File: config.mk
export PLATFORM = asap7
export DESIGN_NAME = udp_encoder
export DESIGN_NICKNAME = d
export VERILOG_FILES = /design/src/rtl/udp_encoder.sv
export SDC_FILE = /design/constraint.sdc
export NUM_CORES = 1
export LEC_CHECK = 0
export BUFFER_PORTS_ARGS = -buffer_cell BUFx3_ASAP7_75t_R
export CAP_MARGIN = 20
export CORE_AREA = 1 1 43.5 43.7
export CORNER = WC
export CTS_CLUSTER_SIZE = 12
export DETAILED_ROUTE_END_ITERATION = 7
export DIE_AREA = 0 0 44.5 44.7
export PLACE_DENSITY = 0.55
export SYNTH_ARGS = -nofsm -noshare
export SYNTH_HDL_FRONTEND = slang
export SYNTH_SLANG_ARGS = --single-unit
File: constraint.sdc
# times in ps, capacitances in fF
create_clock -name clk -period 1980 [get_ports clk]
set_clock_uncertainty 15 [all_clocks]
set_input_delay 198 -clock clk [delete_from_list [all_inputs] [get_ports clk]]
set_output_delay 198 -clock clk [all_outputs]
set_load 10 [all_outputs]
File: src/rtl/udp_encoder.sv
// udp_encoder
//   Builds one UDP datagram as a stream of 32-bit words. The host starts a
//   datagram with the header fields, then writes ceil(len_data/4) payload
//   words. The payload is buffered while a one's-complement checksum is
//   accumulated over the IPv4 pseudo-header, the UDP header and the payload.
//   The block then emits {src_port,dest_port}, {len_udp,checksum} and the
//   buffered payload words back to back, followed by a one-cycle fin pulse.
//
// Ports
//   clk        rising-edge clock
//   reset      asynchronous active-low reset
//   start      begin a datagram (sampled only while idle)
//   dest_ip    destination IPv4 address (pseudo-header only)
//   src_ip     source IPv4 address (pseudo-header only)
//   src_port   UDP source port
//   dest_port  UDP destination port
//   len_data   payload length in bytes (at most 4*MAX_WORDS)
//   data_in    payload word, first byte in [31:24]
//   wr_en      data_in valid (accepted only while loading)
//   data_out   datagram word
//   valid      data_out valid
//   len_udp    len_data+8 of the last accepted datagram
//   busy       high whenever a datagram is in progress
//   fin        one-cycle pulse after the last word
//   error      one-cycle pulse when a start is rejected (payload too long)
module udp_encoder #(
    parameter int MAX_WORDS = 16
) (
    input  logic        clk,
    input  logic        reset,
    input  logic        start,
    input  logic [31:0] dest_ip,
    input  logic [31:0] src_ip,
    input  logic [15:0] src_port,
    input  logic [15:0] dest_port,
    input  logic [15:0] len_data,
    input  logic [31:0] data_in,
    input  logic        wr_en,
    output logic [31:0] data_out,
    output logic        valid,
    output logic [15:0] len_udp,
    output logic        busy,
    output logic        fin,
    output logic        error
);

    localparam int          AW        = (MAX_WORDS > 1) ? $clog2(MAX_WORDS) : 1;
    localparam int          CW        = $clog2(MAX_WORDS + 1);
    localparam logic [15:0] MAX_BYTES = 16'(4 * MAX_WORDS);

    typedef enum logic [2:0] {
        S_IDLE = 3'd0,
        S_LOAD = 3'd1,
        S_SUM  = 3'd2,
        S_HDR1 = 3'd3,
        S_HDR2 = 3'd4,
        S_DATA = 3'd5,
        S_FIN  = 3'd6
    } state_t;

    state_t         state_q, state_d;
    logic [CW-1:0]  n_q, n_d;
    logic [CW-1:0]  idx_q, idx_d;
    logic [31:0]    acc_q, acc_d;
    logic [15:0]    csum_q, csum_d;
    logic [15:0]    len_udp_q, len_udp_d;
    logic [15:0]    src_port_q, src_port_d;
    logic [15:0]    dest_port_q, dest_port_d;
    logic [1:0]     len_rem_q, len_rem_d;
    logic [31:0]    data_out_q, data_out_d;
    logic           valid_q, valid_d;
    logic           busy_q, busy_d;
    logic           fin_q, fin_d;
    logic           error_q, error_d;

    logic [31:0]    buf_q [MAX_WORDS];
    logic           wr_s;
    logic [AW-1:0]  wr_addr_s;
    logic [31:0]    wr_word_s;
    logic [CW-1:0]  n_s;

    // Pseudo-header plus UDP header contribution; at most nine 16-bit terms, so no carry out.
    function automatic logic [31:0] seed_sum(input logic [31:0] sip, input logic [31:0] dip,
                                             input logic [15:0] lu, input logic [15:0] sp,
                                             input logic [15:0] dp);
        return {16'd0, sip[31:16]} + {16'd0, sip[15:0]} +
               {16'd0, dip[31:16]} + {16'd0, dip[15:0]} +
               32'h0000_0011 + {16'd0, lu} + {16'd0, sp} + {16'd0, dp} + {16'd0, lu};
    endfunction

    // Add both halves of a word with end-around carry; 2^32-1 is a multiple of 2^16-1,
    // so folding at 32 bits preserves the 16-bit one's-complement sum.
    function automatic logic [31:0] acc_add(input logic [31:0] acc, input logic [31:0] word);
        logic [32:0] sum;
        sum = {1'b0, acc} + {17'd0, word[31:16]} + {17'd0, word[15:0]};
        return sum[31:0] + {31'd0, sum[32]};
    endfunction

    // Fold to 16 bits, complement, and send an all-zero result as 0xFFFF.
    function automatic logic [15:0] csum_fold(input logic [31:0] acc);
        logic [16:0] s1;
        logic [15:0] s2;
        logic [15:0] cs;
        s1 = {1'b0, acc[31:16]} + {1'b0, acc[15:0]};
        s2 = s1[15:0] + {15'd0, s1[16]};
        cs = ~s2;
        if (cs == 16'h0000) begin
            return 16'hFFFF;
        end else begin
            return cs;
        end
    endfunction

    // Zero the bytes of the final word that lie beyond len_data.
    function automatic logic [31:0] mask_tail(input logic [31:0] word, input logic [1:0] rem);
        case (rem)
            2'd1:    return {word[31:24], 24'd0};
            2'd2:    return {word[31:16], 16'd0};
            2'd3:    return {word[31:8], 8'd0};
            default: return word;
        endcase
    endfunction

    assign n_s = CW'((len_data + 16'd3) >> 2);

    // Next-state, datapath and registered-output logic.
    always_comb begin
        state_d     = state_q;
        n_d         = n_q;
        idx_d       = idx_q;
        acc_d       = acc_q;
        csum_d      = csum_q;
        len_udp_d   = len_udp_q;
        src_port_d  = src_port_q;
        dest_port_d = dest_port_q;
        len_rem_d   = len_rem_q;
        data_out_d  = 32'd0;
        valid_d     = 1'b0;
        fin_d       = 1'b0;
        error_d     = 1'b0;
        wr_s        = 1'b0;
        wr_addr_s   = idx_q[AW-1:0];
        wr_word_s   = data_in;

        case (state_q)
            S_IDLE: begin
                if (start) begin
                    if (len_data > MAX_BYTES) begin
                        error_d = 1'b1;
                    end else begin
                        len_udp_d   = len_data + 16'd8;
                        src_port_d  = src_port;
                        dest_port_d = dest_port;
                        len_rem_d   = len_data[1:0];
                        n_d         = n_s;
                        idx_d       = '0;
                        acc_d       = seed_sum(src_ip, dest_ip, len_data + 16'd8,
                                               src_port, dest_port);
                        if (n_s == '0) begin
                            state_d = S_SUM;
                        end else begin
                            state_d = S_LOAD;
                        end
                    end
                end else begin
                    state_d = S_IDLE;
                end
            end
            S_LOAD: begin
                if (wr_en) begin
                    wr_s = 1'b1;
                    if (idx_q == n_q - CW'(1)) begin
                        wr_word_s = mask_tail(data_in, len_rem_q);
                        state_d   = S_SUM;
                    end else begin
                        wr_word_s = data_in;
                        state_d   = S_LOAD;
                    end
                    acc_d = acc_add(acc_q, wr_word_s);
                    idx_d = idx_q + CW'(1);
                end else begin
                    state_d = S_LOAD;
                end
            end
            S_SUM: begin
                csum_d     = csum_fold(acc_q);
                state_d    = S_HDR1;
                valid_d    = 1'b1;
                data_out_d = {src_port_q, dest_port_q};
            end
            S_HDR1: begin
                state_d    = S_HDR2;
                valid_d    = 1'b1;
                data_out_d = {len_udp_q, csum_q};
            end
            S_HDR2: begin
                if (n_q == '0) begin
                    state_d = S_FIN;
                    fin_d   = 1'b1;
                end else begin
                    state_d    = S_DATA;
                    valid_d    = 1'b1;
                    data_out_d = buf_q[0];
                    idx_d      = CW'(1);
                end
            end
            S_DATA: begin
                // idx_q is the index of the next word to present.
                if (idx_q == n_q) begin
                    state_d = S_FIN;
                    fin_d   = 1'b1;
                end else begin
                    state_d    = S_DATA;
                    valid_d    = 1'b1;
                    data_out_d = buf_q[idx_q[AW-1:0]];
                    idx_d      = idx_q + CW'(1);
                end
            end
            S_FIN: begin
                state_d = S_IDLE;
            end
            default: begin
                state_d = S_IDLE;
            end
        endcase

        busy_d = (state_d != S_IDLE);
    end

    // State, datapath and output registers.
    always_ff @(posedge clk or negedge reset) begin
        if (!reset) begin
            state_q     <= S_IDLE;
            n_q         <= '0;
            idx_q       <= '0;
            acc_q       <= 32'd0;
            csum_q      <= 16'd0;
            len_udp_q   <= 16'd0;
            src_port_q  <= 16'd0;
            dest_port_q <= 16'd0;
            len_rem_q   <= 2'd0;
            data_out_q  <= 32'd0;
            valid_q     <= 1'b0;
            busy_q      <= 1'b0;
            fin_q       <= 1'b0;
            error_q     <= 1'b0;
        end else begin
            state_q     <= state_d;
            n_q         <= n_d;
            idx_q       <= idx_d;
            acc_q       <= acc_d;
            csum_q      <= csum_d;
            len_udp_q   <= len_udp_d;
            src_port_q  <= src_port_d;
            dest_port_q <= dest_port_d;
            len_rem_q   <= len_rem_d;
            data_out_q  <= data_out_d;
            valid_q     <= valid_d;
            busy_q      <= busy_d;
            fin_q       <= fin_d;
            error_q     <= error_d;
        end
    end

    // Payload buffer; contents are don't-care after reset.
    always_ff @(posedge clk) begin
        if (wr_s) begin
            buf_q[wr_addr_s] <= wr_word_s;
        end
    end

    assign data_out = data_out_q;
    assign valid    = valid_q;
    assign len_udp  = len_udp_q;
    assign busy     = busy_q;
    assign fin      = fin_q;
    assign error    = error_q;

endmodule

Yosys cells after proc, flatten, opt, wreduce, memory -nomap -nowiden
Memory sizes are Yosys's and may differ from the RTL's.
Index checks and enable logic that the tools add are counted.
{"block": "classes", "add_sub_neg": 17, "order_cmp": 1, "eq_ne": 15, "n_mux": 41, "n_bitwise": 2, "reduce_logical": 11}
{"operator": "2-to-1 mux 32 bit", "count": 9}
{"operator": "case mux 32 bit (4 select lines)", "count": 1}
{"operator": "case mux 24 bit (3 select lines)", "count": 1}
{"operator": "case mux 32 bit (2 select lines)", "count": 1}
{"operator": "adder 16 x 16 -> 17 bit", "count": 2}
{"operator": "adder 32 x 16 -> 33 bit", "count": 1}
{"operator": "adder 33 x 16 -> 33 bit", "count": 1}
{"operator": "adder 32 x 1 -> 32 bit", "count": 1}
{"operator": "2-to-1 mux 5 bit", "count": 5}
{"operator": "adder 23 x 16 -> 24 bit", "count": 1}
{"operator": "2-to-1 mux 24 bit", "count": 1}
{"operator": "adder 22 x 16 -> 23 bit", "count": 1}
{"operator": "adder 21 x 16 -> 22 bit", "count": 1}
{"operator": "adder 20 x 16 -> 21 bit", "count": 1}
{"operator": "adder 19 x 5 -> 20 bit, second input constant", "count": 1}
{"operator": "case mux 5 bit (4 select lines)", "count": 1}
{"operator": "adder 18 x 16 -> 19 bit", "count": 1}
{"operator": "adder 17 x 16 -> 18 bit", "count": 1}
{"operator": "case mux 3 bit (6 select lines)", "count": 1}
{"operator": "adder 16 x 1 -> 16 bit", "count": 1}
{"operator": "adder 16 x 4 -> 16 bit, second input constant", "count": 1}
{"operator": "greater-than comparator 16 x 7 -> 1 bit, second input constant", "count": 1}
{"operator": "logical NOT 16 bit", "count": 1}
{"operator": "2-to-1 mux 16 bit", "count": 1}
{"operator": "other kinds (26)", "count": 50}
{"block": "word_totals", "ff_bits": 147, "mem_bits_rw": 512, "in_bits": 148, "output_inout_bits": 52, "word_cells": 102, "n_memories": 1}
{"memory": "buf_q", "words": 16, "width": 32, "rd": 2, "rd_clocked_by_memory_dff": 0, "wr": 1, "line": "76", "rtl": "logic [31:0] buf_q [MAX_WORDS];"}

Depth between registers and ports, before layout
Gate-level depths: netlist (run 1).
{"block": "depth", "depth_word": 11, "depth_mapped": 24, "ltp_nobuf": 21}

Worst setup path after synthesis (run 1)
Ideal clock, no wire load.
{"block": "synth_path", "path_type": "input port to flip-flop", "start": "input port src_port[2]", "end": "register acc_q[17]", "setup_ps": 39.6, "t_arrival_ps": 1309.3, "required_time_ps": 1925.4, "setup_slack_ps": 616.2, "cell_stages": 21, "n_path_buf": 0, "cell_sequence": "INVx1 FAx1 INVx1 FAx1 FAx1 INVx1 FAx1 OR3x1 FAx1 FAx1 MAJx2 OA221x2 OR5x1 AO32x1 OA211x2 MAJx2 MAJx2 MAJx2 MAJx2 XNOR2x2 AOI221x1"}
{"block": "synth_via", "elab_chain_len": 6}
{"item": "start, declared", "line": "34", "rtl": "input logic [15:0] src_port,"}
{"item": "adder 21 x 16 -> 22 bit", "line": "88", "rtl": "32'h0000_0011 + {16'd0, lu} + {16'd0, sp} + {16'd0, dp} + {16'd0, lu};"}
{"item": "adder 22 x 16 -> 23 bit", "line": "88"}
{"item": "adder 23 x 16 -> 24 bit", "line": "88"}
{"item": "2-to-1 mux 32 bit", "line": "148", "rtl": "if (len_data > MAX_BYTES) begin"}
{"item": "2-to-1 mux 32 bit", "line": "147", "rtl": "if (start) begin"}
{"item": "case mux 32 bit (2 select lines)", "line": "145", "rtl": "case (state_q)"}
{"item": "end signal, assigned", "line": "236", "rtl": "acc_q <= 32'd0;"}
{"item": "end signal, assigned", "line": "251", "rtl": "acc_q <= acc_d;"}
{"item": "end, declared", "line": "64", "rtl": "logic [31:0] acc_q, acc_d;"}
No other way between the ends. The select of a mux whose other input is x is not followed.
A chain may end at the register's enable or synchronous reset.

Worst setup path after layout (run 1)
{"block": "layout_path", "start": "register idx_q[2]", "end": "register acc_q[13]"}
{"block": "layout_via", "elab_chain_len": 9}
{"item": "start, declared", "line": "63", "rtl": "logic [CW-1:0] idx_q, idx_d;"}
{"item": "start signal, assigned", "line": "250", "rtl": "idx_q <= idx_d;"}
{"item": "equality test 5 bit (*)", "line": "172", "rtl": "if (idx_q == n_q - CW'(1)) begin"}
{"item": "2-to-1 mux 24 bit (*)", "line": "172"}
{"item": "2-to-1 mux 32 bit (*)", "line": "170", "rtl": "if (wr_en) begin"}
{"item": "2-to-1 mux 32 bit (*)", "line": "145"}
{"item": "adder 32 x 16 -> 33 bit", "line": "95", "rtl": "sum = {1'b0, acc} + {17'd0, word[31:16]} + {17'd0, word[15:0]};"}
{"item": "adder 33 x 16 -> 33 bit (*)", "line": "95"}
{"item": "adder 32 x 1 -> 32 bit (*)", "line": "96", "rtl": "return sum[31:0] + {31'd0, sum[32]};"}
{"item": "2-to-1 mux 32 bit (*)", "line": "170"}
{"item": "case mux 32 bit (2 select lines) (*)", "line": "145"}
Every way passes the cells marked *; elsewhere a longest branch is shown, timed or not. The select of a mux whose other input is x is not followed.

==> results_dict.tcl, run 1 <==
set metrics [dict create \
    setup_tns_ps 0 \
    wl_m2_um 5990 \
    hold_path_class "input port to asynchronous set/reset pin" \
    routedWlPerCell_um 3.01 \
    rows 157 \
    cp-end-kind "register" \
    drt_wl_total_um 14400 \
    area_delta_synth_final_pct 6.85 \
    worstSetupPathType "register to register" \
    yosysMostFrequentCell "NOR2x1" \
    start_util 0.299 \
    yosys.area_share.simple 0.238 \
    design.portCount 200 \
    synth-seq-cells 657 \
    die_w_um 44.5 \
    reg2reg_from "idx_q[2]" \
    drv_cap 0 \
    clockPowerShare 0.269 \
    ys_warn_count 1 \
    m4_length_um 1250 \
    synth_adder_area_share 0.0455 \
    track_usage 0.0842 \
    post-route-util 0.320 \
    max_slew_margin 0.0112 \
    regToRegEndpoint "acc_q[13]" \
    fmax_mhz 664 \
    synth_comb_area_leader "simple AND/OR/NAND/NOR gates" \
    synth_area_leader_cell "DFFHQNx1" \
    power_density_mw_per_mm2 1890 \
    drt_iter0_drc 934 \
    worstPathMaxFanout 25 \
    internal_power_mw 0.713 \
    ys_types 50 \
    worst_slack_ps 474 \
    pre_cts_slack_ps 474 \
    yosysSeqAreaShare 0.379 \
    core_area_mm2 0.00180 \
    synth_top_area_share 0.277 \
    grt_pass1_vias 32800 \
    first_pass_iters 6 \
    async_flop_share 0.221 \
    crit_chain "BUFx3 -> INVx2 -> OA211x2 -> AO21x1 -> AO221x1 -> AO21x1 -> AND2x2 -> FAx1 -> XOR2x2 -> AND5x1 -> OAI21x1 -> AO31x2 -> AOI21x1 -> OA21x2 -> OR3x1 -> AND4x1 -> AND5x1 -> XNOR2x2 -> AOI21x1" \
    reg2reg_slack_ps 474 \
    cts_buffers 60 \
    period_share 0.761 \
    wl_m3_um 6800 \
    setup-violations-final 0 \
    netlist_area_um2 539 \
    root_buffer "BUFx8" \
    ctsHoldBuffers 0 \
    status "finished clean" \
    synth_compound_area_frac 0.212 \
    gr-total-overflow 0 \
    grt_max_degree 91 \
    reg2regPathDepth 19 \
    synth_flop_cell "DFFHQNx1" \
    final_antenna_net_count 0 \
    drive_gt1_frac 0.239 \
    crit_path_max_incr_delay_ps 179 \
    ir_drop_mv 0.995 \
    synth_xor_area_frac 0.0435 \
    crit_required_ps 2095 \
    route.vias.total 37600 \
    final_nets 4614 \
    period_needed_ps 1506 \
    cp_top_family "compound AO/OA/AOI/OAI gates" \
    arrival_ps 1621 \
    final_max_slew_viol_count 0 \
    insertion_delay_ps 166 \
    routed_via_density 7.86 \
    drc_errors 0 \
    synth_common_cells "NOR2x1, AO21x1, DFFHQNx1, INVx1, NAND2x1" \
    pwr-share-seq 0.309 \
    hold_violations 0 \
    nFillCells 8273 \
    dpl.hpwl_um 9810 \
    p_leak_nw 6930 \
    grt_pass1_wl_um 20700 \
    multi_input_area_um2 290 \
    path_buf_inv 2 \
    worstMarginPinSlew_ps 316 \
    cts_tree "built" \
    pwr-share-comb 0.422 \
    area.sequential_um2 204 \
    diodes 0 \
    place.gp.congestion 0.600 \
    post_cts.repair.setup_buffers 0 \
    swShare 0.337 \
    clockBufferDepth 3 \
    cp_slowest_cell "DFFASRHQNx1" \
    path_clk_slew_ps 20 \
    die_h_um 44.7 \
    start_kind "register" \
    portBuffers 199 \
    syn_inst 4242 \
    cts_max_level 2 \
    postSynthAreaPerCell_um2 0.127 \
    switching_power_mw 0.366 \
    post_cts_resize_count 0 \
    netlist_top_cells_area "DFFHQNx1, DFFASRHQNx1, NOR2x1" \
    numClockSinks 657 \
    die_area_mm2 0.00199 \
    rsz0062_at_grt "no" \
]
through the flow:
step	power [mW]	std cells	hold WS, ps	cell area, um^2
after floorplan	0.732	4386	65.1	545
after global placement	0.800	4700	69.7	554
after detailed placement	0.800	4700	71.0	554
after CTS	1.09	4782	24.7	576
after global routing	1.12	4782	6.83	576
final	1.09	4782	15.6	576
area by class of cell:
class	count	share of cell area
sequential	657	0.355
clock inverter	4	0.00281
multi-input combinational	2813	0.505
clock buffer	78	0.0344
tap	393	0.0199
timing repair buffer	251	0.0387
inverter	441	0.0337
tie	145	0.0110
power groups by stage:
stage	clock [mW]	combinational (mW)	sequential (mW)
3_5_place_dp	0	0.457	0.344
3_3_place_gp	0	0.456	0.344
2_1_floorplan	0	0.397	0.334
6_report	0.292	0.458	0.336
4_1_cts	0.295	0.459	0.336
5_1_grt	0.305	0.478	0.336
worst reg2reg max path, stage by stage (launching register included):
cell and delay (ps):
DFFASRHQNx1 179, BUFx3 112, INVx2 105, OA211x2 74
AO21x1 32, AO221x1 72, AO21x1 79, AND2x2 57
FAx1 150, XOR2x2 93, AND5x1 62, OAI21x1 25
AO31x2 38, AOI21x1 28, OA21x2 40, OR3x1 82
AND4x1 87, AND5x1 69, XNOR2x2 57, AOI21x1 17
per-layer routing:
metal,vias to the layer above,share of wire,global-route usage
M1,13900,-,-
M2,21500,0.42,0.209
M3,1916,0.47,0.167
M4,270,0.087,0.0199
M5,4,0.023,0.0147
M6,4,0,0
M7,-,0.00042,0.000333
kinds of logic (layout without fill, tap and decap cells):
family,after synthesis,in the layout
and+or+nand+nor,1439,1439
AOI/OAI and AO/OA,1095,1095
buffers and inverters,771,774
DFF,657,657
xor gates and xnor gates,146,146
adders and majority gates,133,133
other,1,145
flip-flops by register name, summed over array words and instances (netlist names):
register and cells:
dest_port_q 16, fin 1, len_udp 16, data_out 32, n_q 5, src_port_q 16
valid 1, error 1, state_q 3, buf_q 512, idx_q 5, csum_q 16
acc_q 32, busy 1
layout by cell type, fill, tap and decap left out, types with 8 or more instances in the layout:
| cell type | n |
|---|---|
| AOI21x1 | 21 |
| OA31x2 | 8 |
| BUFx3 | 210 |
| NOR2x1 | 616 |
| NAND2x1 | 324 |
| XOR2x2 | 56 |
| AND3x1 | 124 |
| BUFx2 | 41 |
| FAx1 | 97 |
| DFFHQNx1 | 512 |
| AO21x2 | 9 |
| AO21x1 | 607 |
| OA21x2 | 46 |
| OR4x1 | 13 |
| OR3x1 | 172 |
| MAJx2 | 36 |
| XNOR2x2 | 87 |
| AND2x2 | 103 |
| DFFASRHQNx1 | 145 |
| OR2x2 | 33 |
| AO32x1 | 10 |
| BUFx16f | 55 |
| OA222x2 | 35 |
| AND4x1 | 19 |
| INVx1 | 438 |
| OA211x2 | 276 |
| TIEHIx1 | 145 |
| AND5x1 | 14 |
| OAI21x1 | 47 |
| BUFx5 | 13 |
worst max path at each step:
stage          cells after the start   startpoint   endpoint  slack [ps]
3_3_place_gp                      22  src_port[2]  acc_q[17]         484
2_1_floorplan                     21  src_port[2]  acc_q[17]         616
4_1_cts                           19     idx_q[2]  acc_q[13]         492
3_5_place_dp                      22  src_port[2]  acc_q[17]         474
5_1_grt                           19     idx_q[2]  acc_q[13]         432
6_report                          19     idx_q[2]  acc_q[13]         474
(Power assumes the default switching activity.)
==> inputs of run 2 (changes only) <==
--- a/config.mk
+++ b/config.mk
@@ -12,7 +12,7 @@
 export CTS_CLUSTER_SIZE = 12
 export DETAILED_ROUTE_END_ITERATION = 7
 export DIE_AREA = 0 0 44.5 44.7
-export PLACE_DENSITY = 0.55
+export PLACE_DENSITY = 0.57
 export SYNTH_ARGS = -nofsm -noshare
 export SYNTH_HDL_FRONTEND = slang
 export SYNTH_SLANG_ARGS = --single-unit
==> constraint.sdc (replaced) <==
# times in ps, capacitances in fF
create_clock -name clk -period 1280 [get_ports clk]
set_clock_uncertainty 15 [all_clocks]
set_input_delay 128 -clock clk [delete_from_list [all_inputs] [get_ports clk]]
set_output_delay 128 -clock clk [all_outputs]
set_load 10 [all_outputs]
==> results_dict.tcl, run 2 (synthesis results as in run 1) <==
set metrics [dict create \
    status "finished clean" \
    die_h_um 44.7 \
    layout_common_cells "NOR2x1, AO21x1, DFFHQNx1" \
    placed_cell_area_um2 557 \
    p_leak_nw 7040 \
    numClockSinks 657 \
    power_density_mw_per_mm2 2910 \
    hold_violations 0 \
    worstMarginPinSlew_ps 316 \
    clockBufferDepth 3 \
    top_register "buf_q" \
    cp_top_family "simple AND/OR/NAND/NOR gates" \
    cp-end-kind "register" \
    route.vias.total 38000 \
    p_total_mw 1.69 \
    drt_wl_total_um 14200 \
    period_share 0.975 \
    worstSetupPathType "register to register" \
    grtUsagem2 0.209 \
    track_usage 0.0828 \
    design.portCount 200 \
    path_buf_inv 0 \
    worstPathMaxFanout 8 \
    core_area_mm2 0.00180 \
    path_clk_slew_ps 20 \
    cts_buffers 60 \
    finalInstanceArea_um2 581 \
    m4_length_um 1310 \
    gr-total-overflow 0 \
    cp_slowest_cell "FAx1" \
    first_pass_iters 4 \
    layout_commonest_cell "NOR2x1" \
    ir_drop_mv 1.45 \
    grt_pass1_wl_um 20400 \
    max_slew_margin 0.0124 \
    use_m3 0.162 \
    start_kind "register" \
    final_max_slew_viol_count 0 \
    setup_tns_ps 0 \
    rsz0062_at_grt "no" \
    portBuffers 199 \
    start_util 0.299 \
    largest_reg_flops 512 \
    setup-violations-final 0 \
    drv_cap 0 \
    hold_path_class "input port to register" \
    fmax_mhz 801 \
    rows 157 \
    final_nets 4695 \
    drc_errors 0 \
    dpl.hpwl_um 9730 \
    crit_path_max_incr_delay_ps 145 \
    area_delta_synth_final_pct 7.93 \
    grt_pass1_vias 32800 \
    gr-usage-m4 0.0189 \
    drive_gt1_frac 0.253 \
    root_buffer "BUFx8" \
    cts_max_level 2 \
    die_w_um 44.5 \
    grt_max_degree 97 \
    diodes 0 \
    arrival_ps 1360 \
    insertion_delay_ps 166 \
    crit_required_ps 1392 \
    routedWlPerCell_um 2.92 \
    place.gp.congestion 0.587 \
    crit_chain "XOR2x2 -> OR3x1 -> OA21x2 -> OR3x1 -> AO221x1 -> OR3x2 -> AND2x2 -> FAx1 -> FAx1 -> MAJx2 -> MAJx2 -> AO21x1 -> AO21x1 -> AND4x1 -> AND5x1 -> AND5x1 -> XNOR2x2 -> OR2x2 -> AOI22x1" \
    wl_m2_um 5950 \
    die_area_mm2 0.00199 \
    routed_via_density 7.82 \
    post-route-util 0.323 \
    cts_tree "built" \
    final_antenna_net_count 0 \
    period_needed_ps 1248 \
    drt_iter0_drc 932 \
    wl_m3_um 6610 \
    grt-busiest-layer "M2" \
]
-- run 2: changes by cell type in the layout (fill, tap and decap cells not counted) --
cell	delta
BUFx2	+69
BUFx6f	+4
CKINVDCx20	-1
OR3x2	+1
OR3x1	-1
BUFx8	+1
BUFx3	+6
-- run 2: timing repair --
item | CTS | global route
endpoints found under the setup margin | 0 | 11
setup buffers | 0 | 3
hold endpoints to repair | 98 | 0
hold buffers | 41 | 0
-- run 2: final cells by class --
| class | instances | area (um^2) |
|---|---|---|
| tap | 393 | 11.5 |
| timing repair buffer | 332 | 28.7 |
| sequential | 657 | 204 |
| clock inverter | 3 | 1.06 |
| inverter | 441 | 19.4 |
| clock buffer | 77 | 19.8 |
| fill | 8319 | 1220 |
| multi-input combinational | 2813 | 290 |
| tie | 145 | 6.34 |
-- run 2: power by group --
| part | total, mW | switching [mW] | internal, mW |
|---|---|---|---|
| logic | 0.732 | 0.354 | 0.374 |
| clock network | 0.445 | 0.187 | 0.257 |
| registers | 0.517 | 0.0335 | 0.481 |
-- run 2: worst reg2reg max path, delay by kind of cell (launching register included) --
kind / cells / stage delay (ps)
xor gates and xnor gates: 2 / 112
AOI/OAI and AO/OA: 5 / 197
DFF: 1 / 107
and+or+nand+nor: 8 / 460
adders and majority gates: 4 / 322
-- run 2: per-stage QoR --
| step | hold slack (ps) | std cells | setup slack [ps] |
|---|---|---|---|
| 2_1_floorplan | 65.1 | 4386 | 2.69 |
| 3_3_place_gp | 69.4 | 4737 | -53.5 |
| 4_1_cts | 0.174 | 4858 | 8.67 |
| 6_report | 11.7 | 4861 | 32.1 |
| 3_5_place_dp | 69.4 | 4737 | -65.7 |
| 5_1_grt | 1.47 | 4861 | 1.39 |
-- run 2: worst paths after layout --
check | depth (start not counted) | from | slack (ps) | to
min in group asynchronous | 5 | reset | 48 | n_q[1]
worst min register to register | 1 | csum_q[15] | 71 | csum_q[15]
worst min-delay path | 3 | src_port[3] | 12 | src_port_q[3]
max in group asynchronous | 5 | reset | 1085 | data_out[5]
worst max-delay path | 19 | idx_q[2] | 32 | acc_q[14]
worst max register to register | 19 | idx_q[2] | 32 | acc_q[14]
-- run 2: layer usage --
| metal | vias up | share of wire |
|---|---|---|
| M7 | - | 0 |
| M6 | 0 | 0 |
| M5 | 0 | 0.022 |
| M4 | 267 | 0.092 |
| M3 | 2033 | 0.47 |
| M2 | 21700 | 0.42 |
| M1 | 14100 | - |
==> inputs of run 3 (changes only) <==
--- a/config.mk
+++ b/config.mk
@@ -7,12 +7,14 @@
 export LEC_CHECK = 0
 export BUFFER_PORTS_ARGS = -buffer_cell BUFx3_ASAP7_75t_R
 export CAP_MARGIN = 20
+export CELL_PAD_IN_SITES_DETAIL_PLACEMENT = 1
+export CELL_PAD_IN_SITES_GLOBAL_PLACEMENT = 2
 export CORE_AREA = 1 1 43.5 43.7
 export CORNER = WC
 export CTS_CLUSTER_SIZE = 12
 export DETAILED_ROUTE_END_ITERATION = 7
 export DIE_AREA = 0 0 44.5 44.7
-export PLACE_DENSITY = 0.57
+export PLACE_DENSITY = 0.74
 export SYNTH_ARGS = -nofsm -noshare
 export SYNTH_HDL_FRONTEND = slang
 export SYNTH_SLANG_ARGS = --single-unit
==> results_dict.tcl, run 3 (synthesis results as in run 1) <==
set metrics [dict create \
    period_needed_ps 1238 \
    power_density_mw_per_mm2 2910 \
    final_antenna_net_count 0 \
    crit_chain "XOR2x2 -> OR3x1 -> OA21x2 -> OR3x1 -> AO221x1 -> OR3x2 -> AND2x2 -> FAx1 -> XOR2x2 -> AND5x1 -> OAI21x1 -> AO31x2 -> AOI21x1 -> OA21x2 -> OR3x1 -> BUFx2 -> AND3x1 -> AND5x1 -> OA222x2 -> AOI22x1" \
    gr-total-overflow 0 \
    period_share 0.968 \
    insertion_delay_ps 164 \
    start_util 0.299 \
    rows 157 \
    p_leak_nw 7060 \
    core_area_mm2 0.00180 \
    pwr-share-comb 0.431 \
    cts_max_level 2 \
    routed_via_density 7.84 \
    grt_pass1_wl_um 21600 \
    drv_cap 0 \
    post-route-util 0.324 \
    place.gp.congestion 0.581 \
    p_total_mw 1.70 \
    grt_pass1_vias 34800 \
    path_clk_slew_ps 20 \
    max_slew_margin 0.107 \
    diodes 0 \
    setup_tns_ps 0 \
    die_w_um 44.5 \
    status "finished clean" \
    cts_tree "built" \
    final_nets 4719 \
    top_register "buf_q" \
    routedWlPerCell_um 3.08 \
    ir_drop_mv 1.43 \
    setup-violations-final 0 \
    internal_power_mw 1.12 \
    swShare 0.336 \
    die_area_mm2 0.00199 \
    worstPathMaxFanout 10 \
    area_delta_synth_final_pct 8.22 \
    root_buffer "BUFx8" \
    arrival_ps 1373 \
    design.portCount 200 \
    clockPowerShare 0.262 \
    cp_slowest_cell "FAx1" \
    drive_gt1_frac 0.257 \
    start_kind "register" \
    worstSetupPathType "register to register" \
    layout_common_cells "NOR2x1, AO21x1, DFFHQNx1" \
    nFillCells 9854 \
    hold_slack_ps 14.9 \
    numClockSinks 657 \
    drc_errors 0 \
    pwr-share-seq 0.306 \
    largest_reg_flops 512 \
    cts_buffers 60 \
    rsz0062_at_grt "no" \
    layout_commonest_cell "NOR2x1" \
    hold_path_class "input port to register" \
    dpl.hpwl_um 10300 \
    first_pass_iters 5 \
    portBuffers 199 \
    route.vias.total 38300 \
    die_h_um 44.7 \
    fmax_mhz 807 \
    grt_max_degree 99 \
    hold_violations 0 \
    track_usage 0.0881 \
    final_max_slew_viol_count 0 \
    worstMarginPinSlew_ps 286 \
    clockBufferDepth 3 \
    drt_iter0_drc 930 \
    cp_top_family "simple AND/OR/NAND/NOR gates" \
    cpMostUsedCell "OR3x1" \
    crit_path_max_incr_delay_ps 123 \
    switching_power_mw 0.570 \
    drt_wl_total_um 15000 \
    cp-end-kind "register" \
    crit_required_ps 1415 \
    path_buf_inv 1 \
]
run 3: per-stage QoR:
| stage | area (um^2) | setup WS, ps | std cells |
|---|---|---|---|
| 6_report | 583 | 41.5 | 4886 |
| 2_1_floorplan | 545 | 2.69 | 4386 |
| 3_3_place_gp | 557 | -57.3 | 4731 |
| 3_5_place_dp | 557 | -63.3 | 4731 |
| 4_1_cts | 582 | 2.66 | 4868 |
| 5_1_grt | 583 | 1.12 | 4886 |
run 3: worst min-delay path, cell delays in order:
cell,delay (ps)
BUFx2,24
BUFx3,30
AO21x1,32
run 3: worst paths after layout:
path | from | end | slack (ps) | cells past startpoint
max reg2reg | idx_q[2] | acc_q[15] | 42 | 20
max | idx_q[2] | acc_q[15] | 42 | 20
min reg2reg | csum_q[15] | csum_q[15] | 69 | 1
max in group asynchronous | reset | src_port_q[6] | 1106 | 4
min in group asynchronous | reset | data_out[25] | 29 | 4
min | dest_port[6] | dest_port_q[6] | 15 | 3
run 3: layout make-up:
cell class / instances / area [um^2] / area share
Clock inverter: 4 / 0.919 / 0.00158
Inverter: 441 / 19.4 / 0.0332
Sequential cell: 657 / 204 / 0.350
Tie cell: 145 / 6.34 / 0.0109
Multi-Input combinational cell: 2813 / 290 / 0.498
Timing Repair Buffer: 356 / 30.4 / 0.0522
Clock buffer: 77 / 19.8 / 0.0339
Tap cell: 393 / 11.5 / 0.0197
run 3: power by group through the flow:
| stage | combinational (mW) | clock (mW) | sequential, mW |
|---|---|---|---|
| floorplan | 0.612 | 0 | 0.516 |
| global placement | 0.716 | 0 | 0.532 |
| detailed placement | 0.717 | 0 | 0.532 |
| CTS | 0.723 | 0.451 | 0.520 |
| global route | 0.764 | 0.467 | 0.521 |
| finish | 0.732 | 0.445 | 0.520 |
run 3: timing repair:
item,CTS,global route
endpoints found under the setup margin,11,26
hold buffers,54,0
endpoints found under the hold margin,89,0
setup buffers,2,18
pin swaps,2,5
run 3: layer usage:
layer	wire length, um	global-route usage	share of wire
M7	0	0	0
M4	1140	0.0200	0.076
M3	7080	0.175	0.47
M5	359	0.0157	0.024
M2	6470	0.219	0.43
M6	0	0	0
